[config.mk]
export PLATFORM = asap7
export DESIGN_NAME = mac_lanes
export DESIGN_NICKNAME = d
export VERILOG_FILES = /design/src/rtl/mac_lanes.sv
export SDC_FILE = /design/constraint.sdc
export NUM_CORES = 2
export LEC_CHECK = 0
export ABC_AREA = 1
export ABC_CLOCK_PERIOD_IN_PS = 1260
export BUFFER_PORTS_ARGS = -buffer_cell BUFx4_ASAP7_75t_R
export CELL_PAD_IN_SITES_DETAIL_PLACEMENT = 0
export CELL_PAD_IN_SITES_GLOBAL_PLACEMENT = 2
export CORE_AREA = 2 2 26 50
export CORNER = BC
export CTS_CLUSTER_DIAMETER = 8
export DETAILED_ROUTE_END_ITERATION = 8
export DIE_AREA = 0 0 28 52
export PLACE_DENSITY_LB_ADDON = 0.2
export SYNTH_ARGS = -nofsm -noshare
export SYNTH_HDL_FRONTEND = slang
export SYNTH_SLANG_ARGS = --single-unit
[constraint.sdc]
# times in ps, capacitances in fF
create_clock -name clk -period 1260 [get_ports clk]
set_input_delay 63 -clock clk [delete_from_list [all_inputs] [get_ports clk]]
set_output_delay 63 -clock clk [all_outputs]
set_load 0.5 [all_outputs]
[src/rtl/mac_lanes.sv]
// Broadcast multiply-accumulate lane array: result[i] = (addend[i] +/- a*b[i]) mod 2^LOG_Q,
// with the addend taken from c[i] or from a per-lane accumulator, over a fixed-latency pipeline.
module mac_lanes #(
  parameter int LANES       = 4,
  parameter int DW          = 16,
  parameter int LOG_Q       = 15,
  parameter int PIPE_STAGES = 2,
  parameter int TAG_W       = 12
) (
  input  logic                  clk,
  input  logic                  rst,
  input  logic                  en,
  input  logic                  mode,
  input  logic                  signal,
  input  logic                  clr,
  input  logic [DW-1:0]         a,
  input  logic [LANES*DW-1:0]   b,
  input  logic [LANES*DW-1:0]   c,
  input  logic [TAG_W-1:0]      tag_in,
  output logic                  valid,
  output logic [LANES*DW-1:0]   result,
  output logic [TAG_W-1:0]      tag_out
);

  // Handshake: en qualifies the inputs of the cycle it is high in; there is no ready,
  // the pipeline always advances, and valid pulses for exactly one cycle per accepted op,
  // PIPE_STAGES cycles after its en cycle.

  localparam int W = LANES * DW;
  localparam logic [DW-1:0] Q_MASK = DW'((64'd1 << LOG_Q) - 64'd1);

  logic [W-1:0] in_prod;

  always_comb begin
    in_prod = '0;
    for (int i = 0; i < LANES; i++) begin
      in_prod[i*DW +: DW] = a * b[i*DW +: DW];
    end
  end

  logic             fin_valid;
  logic             fin_mode;
  logic             fin_signal;
  logic [W-1:0]     fin_prod;
  logic [W-1:0]     fin_c;
  logic [TAG_W-1:0] fin_tag;

  if (PIPE_STAGES == 1) begin : g_direct
    assign fin_valid  = en;
    assign fin_mode   = mode;
    assign fin_signal = signal;
    assign fin_prod   = in_prod;
    assign fin_c      = c;
    assign fin_tag    = tag_in;
  end else begin : g_pipe
    localparam int NREG = PIPE_STAGES - 1;

    logic [NREG-1:0]  v_q;
    logic [NREG-1:0]  mode_q;
    logic [NREG-1:0]  sig_q;
    logic [W-1:0]     prod_q [NREG];
    logic [W-1:0]     c_q    [NREG];
    logic [TAG_W-1:0] tag_q  [NREG];

    always_ff @(posedge clk or posedge rst) begin
      if (rst) begin
        v_q    <= '0;
        mode_q <= '0;
        sig_q  <= '0;
        for (int s = 0; s < NREG; s++) begin
          prod_q[s] <= '0;
          c_q[s]    <= '0;
          tag_q[s]  <= '0;
        end
      end else begin
        v_q[0]    <= en;
        mode_q[0] <= mode;
        sig_q[0]  <= signal;
        prod_q[0] <= in_prod;
        c_q[0]    <= c;
        tag_q[0]  <= tag_in;
        for (int s = 1; s < NREG; s++) begin
          v_q[s]    <= v_q[s-1];
          mode_q[s] <= mode_q[s-1];
          sig_q[s]  <= sig_q[s-1];
          prod_q[s] <= prod_q[s-1];
          c_q[s]    <= c_q[s-1];
          tag_q[s]  <= tag_q[s-1];
        end
      end
    end

    assign fin_valid  = v_q[NREG-1];
    assign fin_mode   = mode_q[NREG-1];
    assign fin_signal = sig_q[NREG-1];
    assign fin_prod   = prod_q[NREG-1];
    assign fin_c      = c_q[NREG-1];
    assign fin_tag    = tag_q[NREG-1];
  end

  logic [DW-1:0] acc [LANES];
  logic [W-1:0]  sum;

  // The add reads the live accumulator, so chained mode=1 ops see each other's results;
  // a concurrent clr forces the accumulator addend to zero.
  always_comb begin
    logic [DW-1:0] addend;
    logic [DW-1:0] raw;
    sum = '0;
    for (int i = 0; i < LANES; i++) begin
      addend = '0;
      raw    = '0;
      if (fin_mode) addend = clr ? '0 : acc[i];
      else          addend = fin_c[i*DW +: DW];
      if (fin_signal) raw = addend - fin_prod[i*DW +: DW];
      else            raw = addend + fin_prod[i*DW +: DW];
      sum[i*DW +: DW] = raw & Q_MASK;
    end
  end

  always_ff @(posedge clk or posedge rst) begin
    if (rst) begin
      for (int i = 0; i < LANES; i++) acc[i] <= '0;
    end else if (fin_valid && fin_mode) begin
      for (int i = 0; i < LANES; i++) acc[i] <= sum[i*DW +: DW];
    end else if (clr) begin
      for (int i = 0; i < LANES; i++) acc[i] <= '0;
    end
  end

  always_ff @(posedge clk or posedge rst) begin
    if (rst) begin
      valid   <= 1'b0;
      result  <= '0;
      tag_out <= '0;
    end else begin
      valid <= fin_valid;
      if (fin_valid) begin
        result  <= sum;
        tag_out <= fin_tag;
      end
    end
  end

endmodule

==> impl_metrics.toml <==
[status]
outcome = "completed"

[clock_network]
htreeDepth = 1
cts_tree = "done"
cts_resized = 0
path_clk_slew_ps = 14
cts_root_buffer = "BUFx16f"
cts.sinks = 268
clockBufferDepth = 3
cts_buffers = 14
insertion_delay_ps = 61

[critical_path]
r2r_start = "fin_mode"
cp.depth = 25
crit_path_top_delay_cell = "DFFASRHQNx1"
cp-end-kind = "flop"
crit_family = "buffers and inverters"
critical_path_required_ps = 1303
crit_top_cell = "AOI21x1"
slowest_delay_ps = 89
reg2reg_slack_ps = 579
reg2reg_to = "result[30]"
arrival_ps = 723
crit_buf_inv = 4
startpoint = "fin_mode"
crit_path_end = "result[30]"
crit_path_start_kind = "flop"
path_class = "reg -> reg"
r2r_cells = 25
cp_max_fo = 57

[sta]
hold_viol = 0
drv_slew = 0
worstMarginPinSlew_ps = 293.1
skew_ps = 6.092
tns_ps = 0
rsz0062_at_grt = "no"
setup_violations = 0
fmax_ghz = 1.469
setup_ws_ps = 579.1
holdWs_ps = 8.189
fin_crit_sh_pct = 54.04
slew_headroom_pct = 8.393
period_needed_ps = 680.9

[global_route]
grt_pass1_vias = 25080
grt_pass1_wl_um = 13500
grt_usage_pct = 7.080
grt_max_degree = 107
grt_overflow = 0

[floorplanning]
core_area_um2 = 1143
rows = 177
die_h_um = 52
start_util_pct = 34.74
ioPinCount = 239
die_w_um = 28
fp.dieArea_um2 = 1456

[synth]
synthDistinctLibCells = 47
synth_top_area_cell = "DFFASRHQNx1"
synth.avg_cell_area_um2 = 0.1271
yosysWarnings = 1
yosysMostFrequentCell = "INVx1"
syn_inst = 3124
syn_area_um2 = 397.2
synth_top_area_share_pct = 25.58
ys_async_sr_fraction_pct = 100.0
seq_area_frac_synth_pct = 25.58
synth_commonest_cells = "INVx1 (633), AND2x2 (423), XOR2x2 (329)"
synth.ff_latch_count = 268
synthTopCellsByArea = "DFFASRHQNx1 (26%), FAx1 (15%), XOR2x2 (13%)"
ys.flop_type = "DFFASRHQNx1"

[detailed_routing]
firstDrtPassIters = 4
initialDrtViolationCount = 568
via_count = 24950
drc_errors = 0
routed_wl_um = 8474
viasPerCell = 6.356
routedWlPerCell_um = 2.158
ant_nets = 0

[place]
dp_hpwl_um = 6625
port_buffers = 225
gp_congestion = 0.5551
pre_cts_ws_ps = 599.6

[pwr]
leakage_nw = 279.8
p_per_area_nw_per_um2 = 6680
ir_drop_uv = 2975

[cells_and_area]
syn_to_final_growth_pct = 11.97
drive_above_1_share_pct = 35.47
insertedDiodeCount = 0
fin_nets = 4014

[min_path]
min_path_type = "in -> reg"

[run]
cap_viol_max_count = 0
==> worst min-delay path by stage <==
stage / start / to / cells past startpoint / slack, ps
2_1_floorplan: acc[25] / acc[25] / 1 / 36
6_report: c[39] / fin_c[39] / 1 / 8
5_1_grt: signal / fin_signal / 1 / 2
3_5_place_dp: acc[25] / acc[25] / 1 / 38
3_3_place_gp: acc[3] / acc[3] / 1 / 37
4_1_cts: c[39] / fin_c[39] / 1 / 0.07
==> cells by family after synthesis <==
| kind of cell | Yosys count | share of synthesized area [%] |
|---|---|---|
| xor+xnor | 414 | 16.76 |
| other cells | 2 | 0.02202 |
| flops | 268 | 25.58 |
| compound gates | 382 | 10.26 |
| simple gates | 963 | 22.03 |
| fa+ha+maj | 305 | 15.36 |
| buf+inv | 790 | 9.988 |
==> placed cells by master, fill, tap and decap left out, types with 3 or more instances in the layout <==
| cell | netlist | routed |
|---|---|---|
| BUFx2 | 143 | 74 |
| AO22x1 | 9 | 9 |
| OAI22x1 | 12 | 12 |
| OA21x2 | 52 | 52 |
| AO32x1 | 54 | 54 |
| NAND3x1 | 14 | 14 |
| DFFASRHQNx1 | 268 | 268 |
| BUFx8 | 0 | 3 |
| OAI21x1 | 41 | 41 |
| BUFx3 | 9 | 9 |
| NOR2x2 | 4 | 4 |
| TIEHIx1 | 1 | 268 |
| AND2x2 | 423 | 423 |
| NOR2x1 | 180 | 180 |
| BUFx6f | 2 | 3 |
| AOI22x1 | 4 | 4 |
| BUFx24 | 0 | 12 |
| OA22x2 | 3 | 3 |
| AND3x1 | 53 | 53 |
| INVx1 | 633 | 630 |
| OR2x2 | 11 | 11 |
| BUFx4 | 0 | 225 |
| AO221x1 | 5 | 5 |
| XNOR2x2 | 73 | 73 |
| NOR3x1 | 6 | 6 |
| OR3x1 | 20 | 20 |
| XOR2x1 | 11 | 11 |
| TIELOx1 | 1 | 4 |
| FAx1 | 288 | 288 |
| NAND3x2 | 3 | 3 |
| BUFx16f | 0 | 3 |
| AO21x1 | 135 | 135 |
| AOI21x1 | 61 | 61 |
| MAJx2 | 17 | 17 |
| NAND2x1 | 239 | 239 |
| OA211x2 | 3 | 3 |
| XOR2x2 | 329 | 329 |
==> what timing repair did <==
action	in CTS	in global routing
hold endpoints to repair	72	0
setup buffers	0	0
hold buffers	72	0
==> metrics by stage <==
| stage | utilization, % | instance area, µm² | power, mW | cells |
|---|---|---|---|---|
| finish | 38.90 | 444.8 | 2.971 | 3926 |
| global route | 38.90 | 444.8 | 3.112 | 3926 |
| CTS | 38.90 | 444.8 | 3.009 | 3926 |
| detailed placement | 37.77 | 431.8 | 2.717 | 3830 |
| global placement | 37.77 | 431.8 | 2.702 | 3830 |
| floorplan | - | 409.0 | 2.463 | 3394 |
==> where the power goes <==
part,switching [mW],internal (mW)
combinational,1.01,1.16
clock,0.115,0.170
sequential,0.0625,0.453
total,1.18,1.79
==> state kept, by name (all words and copies together), names as in the netlist <==
name and flops:
fin_signal 1, valid 1, fin_tag 12, fin_mode 1, acc 60, tag_out 12, fin_valid 1, fin_c 60
fin_prod 60, result 60
==> cell type report <==
cell class                 instances  area (µm²)
inverter                         635       27.96
timing repair buffer             309       29.44
fill                            5728       698.5
clock buffer                      21       7.115
clock inverter                     3      0.5832
multi-input combinational       2064       255.9
sequential                       268       101.6
tie                              272       11.90
tap                              354       10.32
==> worst reg2reg max path, stage delays in order (launching register included) <==
cell	delay (ps)
DFFASRHQNx1	89
INVx2	92
BUFx3	52
AND3x1	80
INVx1	6
OA21x2	14
NAND2x1	12
FAx1	16
INVx1	17
MAJx2	23
OAI21x1	12
OAI21x1	9
AOI21x1	10
FAx1	34
OA21x2	27
AOI21x1	7
MAJx2	23
FAx1	30
OR2x2	26
OAI21x1	9
NAND2x1	10
AOI21x1	10
NAND2x1	13
AOI21x1	11
XOR2x1	21
AOI21x1	10
==> routing by layer <==
layer	global-route usage (%)	wire length [µm]	up-vias	share of wire (%)
M1	-	-	9251	-
M5	1.218	177	0	2.1
M6	0	0	0	0
M3	15.96	4582	895	54
M2	15.65	3210	14720	38
M4	1.202	504	89	5.9
M7	0	0	-	0
(Power assumes the default switching activity.)
